### src/rtl/muldiv_seq.sv
// muldiv_seq
//   Iterative multiply/divide engine feeding the HI/LO result register stage.
//   It performs one shift-add (multiply) or restoring shift-subtract (divide)
//   step per clock over N clocks. Divide by zero finishes one cycle after
//   accept and does not iterate.
//
// Configuration
//   MULDIV_SIGNED_EN  When defined, operands are two's complement. The engine
//                     iterates on magnitudes, then fixes the result signs as
//                     hi/lo are loaded. The quotient truncates toward zero and
//                     the remainder takes the sign of the dividend. When
//                     undefined, all arithmetic is unsigned.
//
// Ports
//   clk          in   rising-edge clock
//   rst_n        in   asynchronous active-low reset
//   start        in   request, sampled only in IDLE or DONE
//   op           in   0 = multiply, 1 = divide
//   a            in   multiplicand / dividend (N bits)
//   b            in   multiplier / divisor (N bits)
//   busy         out  high while iterating
//   done         out  one-cycle pulse, hi/lo valid
//   hi           out  product high half / remainder
//   lo           out  product low half / quotient
//   div_by_zero  out  divide with b==0, held with the result
module muldiv_seq #(
  parameter int N = 4
) (
  input  logic         clk,
  input  logic         rst_n,
  input  logic         start,
  input  logic         op,
  input  logic [N-1:0] a,
  input  logic [N-1:0] b,
  output logic         busy,
  output logic         done,
  output logic [N-1:0] hi,
  output logic [N-1:0] lo,
  output logic         div_by_zero
);

  typedef enum logic [1:0] {IDLE, RUN, DONE} state_t;

  localparam int CW = $clog2(N + 1);

  state_t        state, state_nxt;
  logic [CW-1:0] count;
  logic [N-1:0]  acc_hi, acc_lo, opd;
  logic          is_div, neg_lo, neg_hi;
  logic          accept, zero_div, last_step;

  logic          a_neg, b_neg;
  logic [N-1:0]  a_mag, b_mag;

  logic [N:0]    mul_sum;
  logic [N-1:0]  mul_hi_n, mul_lo_n;
  logic [N:0]    div_shift, div_diff;
  logic          div_ge;
  logic [N-1:0]  div_hi_n, div_lo_n;
  logic [2*N-1:0] prod_fix;
  logic [N-1:0]  quo_fix, rem_fix;

  assign accept    = start && (state == IDLE || state == DONE);
  assign zero_div  = op && (b == '0);
  assign last_step = (state == RUN) && (count == CW'(1));

`ifdef MULDIV_SIGNED_EN
  assign a_neg = a[N-1];
  assign b_neg = b[N-1];
`else
  assign a_neg = 1'b0;
  assign b_neg = 1'b0;
`endif

  // The most-negative value has no positive counterpart. Its magnitude
  // still comes out correct when the N bits are read as unsigned.
  assign a_mag = a_neg ? -a : a;
  assign b_mag = b_neg ? -b : b;

  // One iteration step for each operation, plus the sign-corrected final
  // results. The final results are computed from the step output so that
  // hi/lo can load on the same edge that enters DONE.
  always_comb begin
    // Multiply: the accumulator is {acc_hi, acc_lo}. acc_lo starts as the
    // multiplier and is shifted out LSB-first, while opd is the multiplicand.
    mul_sum              = {1'b0, acc_hi} + (acc_lo[0] ? {1'b0, opd} : '0);
    {mul_hi_n, mul_lo_n} = {mul_sum, acc_lo[N-1:1]};

    // Divide: acc_hi is the partial remainder. acc_lo shifts the dividend
    // out MSB-first and shifts quotient bits in at the bottom.
    div_shift = {acc_hi, acc_lo[N-1]};
    div_diff  = div_shift - {1'b0, opd};
    div_ge    = (div_shift >= {1'b0, opd});
    div_hi_n  = div_ge ? div_diff[N-1:0] : div_shift[N-1:0];
    div_lo_n  = {acc_lo[N-2:0], div_ge};

    prod_fix = neg_lo ? -{mul_hi_n, mul_lo_n} : {mul_hi_n, mul_lo_n};
    quo_fix  = neg_lo ? -div_lo_n : div_lo_n;
    rem_fix  = neg_hi ? -div_hi_n : div_hi_n;
  end

  always_ff @(posedge clk or negedge rst_n) begin
    if (!rst_n) state <= IDLE;
    else        state <= state_nxt;
  end

  always_comb begin
    state_nxt = state;
    busy      = 1'b0;
    done      = 1'b0;
    case (state)
      IDLE: begin
        if (accept) state_nxt = zero_div ? DONE : RUN;
      end
      RUN: begin
        busy = 1'b1;
        if (last_step) state_nxt = DONE;
      end
      DONE: begin
        done = 1'b1;
        if (accept) state_nxt = zero_div ? DONE : RUN;
        else        state_nxt = IDLE;
      end
      default: state_nxt = IDLE;
    endcase
  end

  // Datapath. Operands are latched on accept. Each RUN cycle performs one
  // step. The result registers change only on accept (div_by_zero) and on
  // the final step, so they hold through IDLE.
  always_ff @(posedge clk or negedge rst_n) begin
    if (!rst_n) begin
      count       <= '0;
      acc_hi      <= '0;
      acc_lo      <= '0;
      opd         <= '0;
      is_div      <= 1'b0;
      neg_lo      <= 1'b0;
      neg_hi      <= 1'b0;
      hi          <= '0;
      lo          <= '0;
      div_by_zero <= 1'b0;
    end else if (accept) begin
      is_div <= op;
      count  <= CW'(N);
      neg_lo <= a_neg ^ b_neg;
      neg_hi <= op & a_neg;
      acc_hi <= '0;
      acc_lo <= op ? a_mag : b_mag;
      opd    <= op ? b_mag : a_mag;
      if (zero_div) begin
        hi          <= a;
        lo          <= '1;
        div_by_zero <= 1'b1;
      end else begin
        div_by_zero <= 1'b0;
      end
    end else if (state == RUN) begin
      count  <= count - CW'(1);
      acc_hi <= is_div ? div_hi_n : mul_hi_n;
      acc_lo <= is_div ? div_lo_n : mul_lo_n;
      if (last_step) begin
        hi <= is_div ? rem_fix : prod_fix[2*N-1:N];
        lo <= is_div ? quo_fix : prod_fix[N-1:0];
      end
    end
  end

endmodule
### config.mk
export PLATFORM = ihp-sg13g2
export DESIGN_NAME = muldiv_seq
export DESIGN_NICKNAME = d
export VERILOG_FILES = /design/src/rtl/muldiv_seq.sv
export SDC_FILE = /design/constraint.sdc
export NUM_CORES = 1
export LEC_CHECK = 0
export BUFFER_PORTS_ARGS = -buffer_cell sg13g2_buf_2
export CORE_UTILIZATION = 45
export CTS_CLUSTER_SIZE = 6
export DETAILED_ROUTE_END_ITERATION = 10
export HOLD_SLACK_MARGIN = 0.12
export PLACE_DENSITY_LB_ADDON = 0.12
export REMOVE_ABC_BUFFERS = 1
export SYNTH_ARGS = -nofsm -noshare
export SYNTH_HDL_FRONTEND = slang
export SYNTH_SLANG_ARGS = --single-unit
### constraint.sdc
create_clock -name clk -period 1.9 [get_ports clk]
set_clock_uncertainty 0.15 [all_clocks]
set_input_delay 0.19 -clock clk [delete_from_list [all_inputs] [get_ports clk]]
set_output_delay 0.19 -clock clk [all_outputs]
set_load 0.02 [all_outputs]
# After elaboration in Yosys (flattened, before gate mapping)
# Cells that the tools add are included.
[totals] register_bits=27 wordCells=57
[classes] addsub=3 order_cmp=1 eq_ne=6 mux=28 reduce_logical=10
[ops] cell="4-bit 2-to-1 mux" n=18
[ops] cell="2-bit 2-to-1 mux" n=4
[ops] cell="3-bit 2-to-1 mux" n=2
[ops] cell="2-bit case mux with 3 select lines" n=1
[ops] cell="4-bit by 4-bit adder with 5-bit output" n=1
[ops] cell="5-bit by 4-bit >= comparator with 1-bit output" n=1
[ops] cell="4-bit logical NOT" n=1
[ops] cell="2-bit != test, second input constant" n=2
[ops] cell="2-bit nonzero test" n=2
[ops] cell="4-bit subtractor" n=1
[ops] cell="3-bit by 1-bit == test with 1-bit output, second input constant" n=1
[ops] cell="1-bit logical AND" n=3
[ops] cell="1-bit 2-to-1 mux" n=3
[ops] cell="3-bit AND reduction" n=1
[ops] cell="3-bit by 1-bit subtractor with 3-bit output, second input constant" n=1
[ops] cell="2-bit by 1-bit == test with 1-bit output, second input constant" n=1
[ops] cell="2-bit == test, second input constant" n=1
[ops] cell="2-bit logical NOT" n=1
[ops] cell="2-bit by 1-bit != test with 1-bit output, second input constant" n=1
[ops] cell="2-bit AND reduction" n=1
[ops] cell="1-bit logical OR" n=1

# Longest topological paths before layout
# Gate-level depths: netlist (run 1).
[depth] depth_word=6 depth_mapped=7 depth_no_buf=7

# Worst setup path after synthesis (run 1)
# OpenSTA, ideal clock, no wires.
[synth_path] kind="register to register" from="register opd[0]" to="register hi[1]" setup_time_ps=118 t_arrival_ps=1090 t_required_ps=1632 setup_slack_ps=542 path_stages_with_launch=7 n_path_buf=0 synth_period_minus_slack_ps=1358 cell_sequence="dfrbpq_1 -> nand2b_1 -> a221oi_1 -> nor4_1 -> or3_1 -> or3_1 -> and4_1"
[synth_via] elab_chain_cells=6 word_cells_on_any_way=9 cone_classes="add/sub (2); order compare (1); mux (6)"
[synth_rtl] element="start: declaration" line="48" rtl="logic [N-1:0] acc_hi, acc_lo, opd;"
[synth_rtl] element="start signal: assignment" line="150" rtl="opd <= op ? b_mag : a_mag;"
[synth_rtl] element="4-bit 2-to-1 mux, or another cell as far along" line="86" rtl="mul_sum = {1'b0, acc_hi} + (acc_lo[0] ? {1'b0, opd} : '0);"
[synth_rtl] element="4-bit by 4-bit adder with 5-bit output or 4-bit 2-to-1 mux (tied branches)" line="86, 94"
[synth_rtl] element="4-bit 2-to-1 mux *" line="163" rtl="hi <= is_div ? rem_fix : prod_fix[2*N-1:N];"
[synth_rtl] element="4-bit 2-to-1 mux *" line="162" rtl="if (last_step) begin"
[synth_rtl] element="4-bit 2-to-1 mux *" line="158" rtl="end else if (state == RUN) begin"
[synth_rtl] element="4-bit 2-to-1 mux *" line="143" rtl="end else if (accept) begin"
[synth_rtl] element="end signal: assignment" line="163"
[synth_rtl] element="end: declaration" line="37" rtl="output logic [N-1:0] hi,"
# Mark *: on every way between the ends. The rest lies on a longest branch, timed or not. The select of a mux whose other input is x is not followed.
# A chain may end at the register's enable or synchronous reset.

# Final worst setup path (run 1)
[layout_path] from="input port op" to="register lo[1]"
[layout_via] elab_chain_cells=3
[layout_rtl] element="start: declaration" line="32" rtl="input logic op,"
[layout_rtl] element="1-bit logical AND" line="64" rtl="assign zero_div = op && (b == '0);"
[layout_rtl] element="2-bit by 1-bit != test with 1-bit output (no source line)"
[layout_rtl] element="3-bit AND reduction (no source line)"
[layout_rtl] element="end signal: assignment" line="164" rtl="lo <= is_div ? quo_fix : prod_fix[N-1:0];"
[layout_rtl] element="end: declaration" line="38" rtl="output logic [N-1:0] lo,"
# Every way passes these cells.

==> flow_summary_export.csv, run 1 <==
group,metric,value,unit
run_status,outcome,"finished, final reports clean",
die,die_y,124.3,microns
hold_path,hold_path.class,"primary input to flip-flop",
layout,num_antenna_cells,0,
die,dieWidth,124.3,microns
drt,vias,1931,
placement,post-place-cells,286,
logic_synthesis,yosys.area.top_type,"dfrbpq_1",
layout,final_util,51.54,%
sta,hold_viol_final,0,
clock_network,cts_resized,0,
critical_path,end_kind,"flip-flop",
global_route,antenna_found_initial,0,
layout,multi_input_area,1978,sq um
layout,final_cells,301,
global_route,first_global_vias,2026,
hold_path,min_from,"a[1]",
clock_network,cts_buffers,5,
pwr,power.density,749.5,nW/um^2
clock_network,clock_latency,200,ps
drt,dr.pass1.iters,4,
global_route,overflow,0,
die,io_pins,23,
logic_synthesis,synthFlopType,"dfrbpq_1",
sta,timing.slew.headroom,86.79,%
critical_path,r2r_cells,7,
drt,drc,0,
layout,layout.nets,314,
clock_network,htreeDepth,2,
die,core_area,7720,sq um
sta,drv_fanout,0,
sta,setup_viol,0,
sta,max_freq,620.5,MHz
sta,finalCritPeriodShare,84.82,%
die,dieArea,15440,sq um
critical_path,cp-start-kind,"primary input",
clock_network,cts_sinks,27,
logic_synthesis,syn_area_per_cell,13.95,sq um
sta,hold_ws,124.4,ps
clock_network,clk_pin_slew_worst_paths,50,ps
critical_path,required,1830,ps
drt,drtIter0Drc,114,
die,n_tap_cell,0,
sta,final.setup.tns,0,ps
pwr,vdd.ir_drop.worst,0.004894,V
sta,rsz0062_at_grt,"no",
placement,post-dp-hpwl,5972,microns
layout,area_growth,10.98,%
drt,wl_per_cell,25.47,microns
pwr,leakage,249.3,nW
logic_synthesis,syn_area,3585,sq um
clock_network,clk_path_buf_depth,2,
global_route,grt_pass1_wl,12510,microns
logic_synthesis,synth_commonest_cells,"nand2_1 (33), dfrbpq_1 (27), o21ai_1 (23)",
die,start_util,46.44,%
critical_path,regToRegSetupSlack,350,ps
clock_network,root_buffer,"buf_4",
hold_path,holdPathStages,4,
sta,worst_slack,288.3,ps
critical_path,critPathMaxFanout,7,
critical_path,crit_path_max_incr_delay,350,ps
logic_synthesis,synth_seq_area_share,36.90,%
logic_synthesis,yosysTopAreaCellShare,36.90,%
placement,placed_cell_area,3754,sq um
sta,worstMarginPinSlew,331.3,ps
critical_path,r2r-end,"hi[3]$_DFFE_PN0P_",
critical_path,critical_path_class,"primary input to flip-flop",
critical_path,cp_cell_sequence,"dlygate4sd3_1 -> buf_2 -> nand2b_1 -> or4_1 -> and2_1 -> a21o_1 -> inv_1 -> mux2_1",
logic_synthesis,synth-seq-cells,27,
logic_synthesis,syn_inst,257,
logic_synthesis,synth.distinct_cells,32,
clock_network,cts_setup_buffers,0,
critical_path,cp-endpoint,"lo[1]$_DFFE_PN0P_",
layout,regArea,1323,sq um
layout,fillers,470,
layout,fin_area,3979,sq um
job,maxCapViolCount,0,
pwr,finalPower,2.982,mW
drt,vias_per_cell,6.415,
critical_path,crit_start,"op",
critical_path,crit_arrival,1540,ps
logic_synthesis,synth_area_leaders,"dfrbpq_1 (37%), nand2_1 (6.7%), o21ai_1 (5.8%)",
sta,fin_crit,1612,ps
layout,drive_gt1_share,10.96,%
drt,final_antenna_net_count,0,
logic_synthesis,synth_warnings,1,
global_route,grt_max_degree,9,
placement,post-place-ws,392.6,ps
clock_network,cts_tree,"done",
critical_path,cp_slowest_cell,"dlygate4sd3_1",
die,num_rows,23,
critical_path,rr_startpoint,"opd[2]$_DFFE_PN0P_",
global_route,track_usage,7.106,%
drt,drt_wl_total,7665,microns
logic_synthesis,yosysMostFrequentCell,"nand2_1",
placement,io_buffers,22,
placement,gp_congestion,0.5002,
sta,final-max-slew-violation-count,0,
routing by layer:
layer | track usage [%] | routed length [microns]
Metal5 | 0 | 0
Metal4 | 0 | 279
Metal3 | 12.28 | 3779
Metal2 | 16.65 | 3606
timing repair:
action | 4_1_cts | 5_1_grt
hold buffers | 9 | 0
endpoints found under the hold margin | 10 | 0
setup endpoints to repair | 0 | 0
layout make-up:
class                      count  share of cell area (%)
clock buffer                   5                   1.824
clock inverter                 1                  0.1368
inverter                      18                   2.736
multi-input combinational    199                   49.70
sequential                    27                   33.24
timing repair buffer          51                   12.36
cell usage in the layout (no fill, tap or decap), types with 5 or more instances in the layout:
cell,count
dfrbpq_1,27
and3_1,5
nand2_1,33
buf_4,5
xnor2_1,6
mux2_1,8
buf_2,22
buf_1,20
nor2b_1,10
nor3_1,9
inv_1,17
and2_1,8
nand2b_1,11
nor2_1,21
a21o_1,7
dlygate4sd3_1,9
o21ai_1,23
a22oi_1,8
nand3_1,8
a21oi_1,16
a221oi_1,8
worst max-delay path: cells and delay by family:
| kind | cells | cell delay (ps) |
|---|---|---|
| buffers and inverters | 3 | 590 |
| muxes | 1 | 180 |
| and+or+nand+nor | 3 | 420 |
| AOI/OAI and AO/OA | 1 | 180 |
where the power goes:
part / switching, mW / internal (mW)
logic: 0.849 / 0.608
clock network: 0.126 / 0.0992
registers: 0.163 / 1.14
kinds of logic after synthesis:
logic type | share of synthesized area, %
muxes | 4.049
and+or+nand+nor | 30.67
DFF | 36.90
xor gates and xnor gates | 2.429
buffers and inverters | 7.946
AOI/OAI and AO/OA | 18.01
how the worst min path moves through the flow:
stage | to
global route | hi[1]$_DFFE_PN0P_
finish | hi[1]$_DFFE_PN0P_
CTS | hi[1]$_DFFE_PN0P_
global placement | lo[3]$_DFFE_PN0P_
floorplan | acc_hi[0]$_DFFE_PN0P_
detailed placement | lo[3]$_DFFE_PN0P_
flip-flops by register name (all words and copies together) (netlist names):
register	count
opd	4
hi	4
acc_hi	4
acc_lo	4
is_div	1
state	2
count	3
lo	4
div_by_zero	1
Power figures use the tool's default switching activity.
==> run 2: changes to the inputs <==
==> constraint.sdc (replaced) <==
create_clock -name clk -period 1.3 [get_ports clk]
set_clock_uncertainty 0.15 [all_clocks]
set_input_delay 0.13 -clock clk [delete_from_list [all_inputs] [get_ports clk]]
set_output_delay 0.13 -clock clk [all_outputs]
set_load 0.02 [all_outputs]
==> flow_summary_export.csv, run 2 (synthesized netlist as in run 1, its figures left out) <==
group,metric,value,unit
sta,drv_fanout,0,
drt,drt_wl_total,8173,microns
die,die_y,124.3,microns
global_route,track_usage,7.375,%
global_route,overflow,0,
drt,vias,2128,
die,dieWidth,124.3,microns
critical_path,cp_common_cell,"or3_1",
sta,rsz0062_at_grt,"yes",
die,dieArea,15440,sq um
placement,placed_cell_area,4081,sq um
sta,worstMarginPinSlew,249.6,ps
sta,hold_viol_final,0,
layout,num_antenna_cells,0,
job,maxCapViolCount,0,
die,core_area,7720,sq um
clock_network,cts_sinks,27,
critical_path,cp-start-kind,"flip-flop",
drt,drc,0,
sta,final-max-slew-violation-count,0,
clock_network,cts_tree,"done",
sta,timing.slew.headroom,90.05,%
drt,drtIter0Drc,139,
pwr,finalPower,4.805,mW
critical_path,end_kind,"flip-flop",
pwr,vdd.ir_drop.worst,0.009517,V
placement,io_buffers,22,
critical_path,crit_family,"simple AND/OR/NAND/NOR gates",
placement,gp_congestion,0.5019,
sta,finalCritPeriodShare,106.1,%
global_route,grt_max_degree,9,
sta,fin_crit,1380,ps
placement,post-dp-hpwl,6494,microns
drt,dr.pass1.iters,4,
critical_path,critPathBufInv,1,
pwr,leakage,220.0,nW
critical_path,critPathMaxFanout,6,
clock_network,clk_path_buf_depth,2,
hold_path,hold_path.class,"primary input to flip-flop",
die,io_pins,23,
sta,max_freq,724.7,MHz
clock_network,root_buffer,"buf_4",
clock_network,cts_buffers,5,
drt,vias_per_cell,6.063,
critical_path,critical_path_class,"flip-flop to flip-flop",
global_route,antenna_found_initial,0,
layout,final_common_cell,"buf_1",
sta,hold_ws,135.0,ps
layout,fillers,476,
critical_path,crit_path_max_incr_delay,220,ps
die,n_tap_cell,0,
critical_path,cp_cell_sequence,"nand2b_1 -> a221oi_1 -> buf_2 -> nor4_1 -> or3_1 -> or3_1 -> and4_1",
clock_network,htreeDepth,2,
clock_network,clk_pin_slew_worst_paths,50,ps
critical_path,cp_slowest_cell,"dfrbpq_2",
critical_path,crit_arrival,1320,ps
global_route,grt_pass1_wl,12950,microns
layout,fin_area,4491,sq um
layout,area_growth,25.25,%
die,num_rows,23,
sta,setup_viol,8,
run_status,outcome,"finished with violations",
sta,worst_slack,-79.95,ps
die,start_util,46.44,%
clock_network,clock_latency,200,ps
layout,layout.nets,364,
global_route,first_global_vias,2119,
layout,final_cell_mix,"buf_1 (55), buf_2 (32), nand2_1 (31), o21ai_1 (23), nor2_1 (21)",
run_status,violations,"negative setup slack",
pwr,power.density,1070,nW/um^2
layout,final_util,58.17,%
critical_path,required,1240,ps
drt,final_antenna_net_count,0,
drt,wl_per_cell,23.28,microns
layout,drive_gt1_share,18.52,%
==> run 2: path summary, 6_finish.rpt <==
path,startpoint,end,slack (ps),cells past startpoint
min in group asynchronous,rst_n,div_by_zero$_DFFE_PN0P_,350,2
hold / removal,op,opd[1]$_DFFE_PN0P_,130,5
setup / recovery,opd[0]$_DFFE_PN0P_,hi[1]$_DFFE_PN0P_,-80,7
setup reg to reg,opd[0]$_DFFE_PN0P_,hi[1]$_DFFE_PN0P_,-80,7
max in group asynchronous,rst_n,acc_hi[2]$_DFFE_PN0P_,330,3
hold reg to reg,hi[0]$_DFFE_PN0P_,hi[0]$_DFFE_PN0P_,150,2
==> run 2: tightest hold or removal path: stages <==
cell     delay, ps
buf_2           60
buf_1          100
o21ai_1         70
nand2_1         40
o21ai_1         40
==> run 2: what timing repair did <==
action	in CTS	in global routing
resized for setup	9	17
pin swaps	10	9
endpoints found under the hold margin	14	0
cloned	0	0
setup buffers	2	3
setup endpoints to repair	9	14
hold buffers	11	0
==> run 2: metrics by stage <==
stage                     std cells  TNS [ps]  worst slack (ps)
after floorplan                 244    -241.5            -58.47
after global placement          329    -367.1            -118.8
after detailed placement        329    -569.9            -125.2
after CTS                       348    -213.9            -38.10
after global routing            351     -1132            -170.5
final                           351    -457.6            -79.95
==> run 2: final cells by class <==
class | instances | area, sq um | share of cell area [%]
Clock buffer | 5 | 72.58 | 1.616
Clock inverter | 1 | 5.443 | 0.1212
Inverter | 18 | 110.7 | 2.465
Multi-Input combinational cell | 199 | 2027 | 45.13
Sequential cell | 27 | 1335 | 29.74
Timing Repair Buffer | 101 | 939.9 | 20.93
==> run 2: report_power, final <==
part / total, mW / internal [mW] / switching (mW)
clock network: 0.324 / 0.145 / 0.179
logic: 2.54 / 1.19 / 1.35
registers: 1.94 / 1.68 / 0.263
==> run 2: metal layers <==
metal / track usage (%) / wire length [microns] / up-vias
Metal1: - / - / 1108
Metal5: 0.2321 / 70 / -
Metal2: 17.32 / 3911 / 946
Metal3: 12.37 / 3847 / 70
Metal4: 0.1524 / 343 / 4
==> run 3: changes to the inputs <==
--- a/config.mk
+++ b/config.mk
@@ -6,7 +6,7 @@
 export NUM_CORES = 1
 export LEC_CHECK = 0
 export BUFFER_PORTS_ARGS = -buffer_cell sg13g2_buf_2
-export CORE_UTILIZATION = 45
+export CORE_UTILIZATION = 50
 export CTS_CLUSTER_SIZE = 6
 export DETAILED_ROUTE_END_ITERATION = 10
 export HOLD_SLACK_MARGIN = 0.12
==> flow_summary_export.csv, run 3 (synthesized netlist as in run 1, its figures left out) <==
group,metric,value,unit
die,start_util,51.32,%
layout,layout.nets,358,
layout,area_growth,24.24,%
sta,final-max-slew-violation-count,0,
global_route,first_global_vias,2157,
critical_path,crit_path_max_incr_delay,210,ps
critical_path,cp-start-kind,"flip-flop",
placement,post-place-cells,323,
hold_path,hold_path.class,"flip-flop to flip-flop",
drt,dr.pass1.iters,4,
die,n_tap_cell,0,
layout,final_common_cell,"buf_1",
sta,hold_ws,152.8,ps
critical_path,required,1210,ps
sta,worstMarginPinSlew,223.1,ps
die,dieWidth,119.7,microns
drt,drtIter0Drc,126,
critical_path,end_kind,"flip-flop",
critical_path,critical_path_class,"flip-flop to flip-flop",
placement,post-dp-hpwl,6322,microns
die,io_pins,23,
layout,drive_gt1_share,19.42,%
drt,vias_per_cell,5.968,
layout,final_cells,345,
placement,gp_congestion,0.4636,
run_status,violations,"negative setup slack",
placement,io_buffers,22,
critical_path,critPathBufInv,1,
die,num_rows,22,
placement,placed_cell_area,4059,sq um
sta,max_freq,747.8,MHz
sta,worst_slack,-37.18,ps
global_route,overflow,0,
drt,drt_wl_total,7876,microns
pwr,leakage,181.5,nW
drt,wl_per_cell,22.83,microns
critical_path,cp_cell_sequence,"nand2b_1 -> a221oi_1 -> buf_2 -> nor3_2 -> xnor2_1 -> mux2_1 -> a221oi_1",
global_route,antenna_found_initial,0,
die,die_y,119.7,microns
sta,drv_fanout,0,
drt,vias,2059,
pwr,vdd.ir_drop.worst,0.009006,V
sta,rsz0062_at_grt,"yes",
critical_path,cp_common_cell,"a221oi_1",
clock_network,clk_pin_slew_worst_paths,50,ps
global_route,grt_max_degree,9,
clock_network,cts_buffers,5,
clock_network,clock_latency,200,ps
clock_network,cts_sinks,27,
layout,num_antenna_cells,0,
clock_network,htreeDepth,2,
sta,setup_viol,6,
pwr,finalPower,4.777,mW
die,dieArea,14320,sq um
clock_network,cts_tree,"done",
sta,fin_crit,1337,ps
die,core_area,6985,sq um
global_route,track_usage,7.937,%
sta,hold_viol_final,0,
sta,final.setup.tns,-109.5,ps
critical_path,crit_family,"flip-flops",
placement,post-place-ws,-165.0,ps
layout,final_cell_mix,"buf_1 (45), buf_2 (36), nand2_1 (32), o21ai_1 (23), dfrbpq_1 (21)",
drt,drc,0,
job,maxCapViolCount,0,
pwr,power.density,1072,nW/um^2
global_route,grt_pass1_wl,12900,microns
clock_network,root_buffer,"buf_4",
run_status,outcome,"finished with violations",
critical_path,cp_slowest_cell,"dfrbpq_2",
sta,finalCritPeriodShare,102.9,%
layout,fin_area,4454,sq um
drt,final_antenna_net_count,0,
critical_path,critPathMaxFanout,5,
clock_network,clk_path_buf_depth,2,
layout,final_util,63.77,%
critical_path,crit_arrival,1250,ps
sta,timing.slew.headroom,91.10,%
==> run 3: report_power, final <==
part | total (mW) | switching (mW) | internal (mW)
registers | 1.91 | 0.235 | 1.68
logic | 2.53 | 1.35 | 1.18
clock network | 0.330 | 0.185 | 0.145
==> run 3: cell type report <==
type	instances	area, sq um
fillers	388	2531
clock inverters	1	5.443
clock buffers	5	72.58
flip-flops and latches	27	1334
multi-input cells	199	2029
inverters	18	110.7
repair buffers	95	903.6
==> run 3: metal layers <==
metal,wire [microns],share of wire (%),up-vias,global-route usage [%]
Metal1,-,-,1090,-
Metal2,4153,53,925,19.37
Metal3,3533,45,44,13.10
Metal4,189,2.4,0,0
Metal5,0,0,-,0
==> run 3: worst paths after layout <==
kind,start,to,slack (ps),cells past startpoint
max in group asynchronous,rst_n,acc_hi[3]$_DFFE_PN0P_,310,3
worst max register to register,acc_lo[3]$_DFFE_PN0P_,hi[3]$_DFFE_PN0P_,-40,7
worst max-delay path,acc_lo[3]$_DFFE_PN0P_,hi[3]$_DFFE_PN0P_,-40,7
worst min register to register,lo[3]$_DFFE_PN0P_,lo[3]$_DFFE_PN0P_,150,2
min in group asynchronous,rst_n,opd[1]$_DFFE_PN0P_,380,2
worst min-delay path,lo[3]$_DFFE_PN0P_,lo[3]$_DFFE_PN0P_,150,2
==> run 3: timing repair <==
action	4_1_cts	5_1_grt
gates resized for setup	16	7
endpoints found under the hold margin	17	0
endpoints found under the setup margin	9	15
pin swaps	12	3
setup buffers	4	1
hold buffers	12	0
==> run 3: worst reg2reg max path, delay by kind of cell (launching register included) <==
family | cells | stage delay [ps]
XOR/XNOR | 1 | 120
AND/OR/NAND/NOR | 2 | 200
flip-flops | 1 | 210
multiplexers | 1 | 200
buffers and inverters | 1 | 120
AO/OA/AOI/OAI | 2 | 190
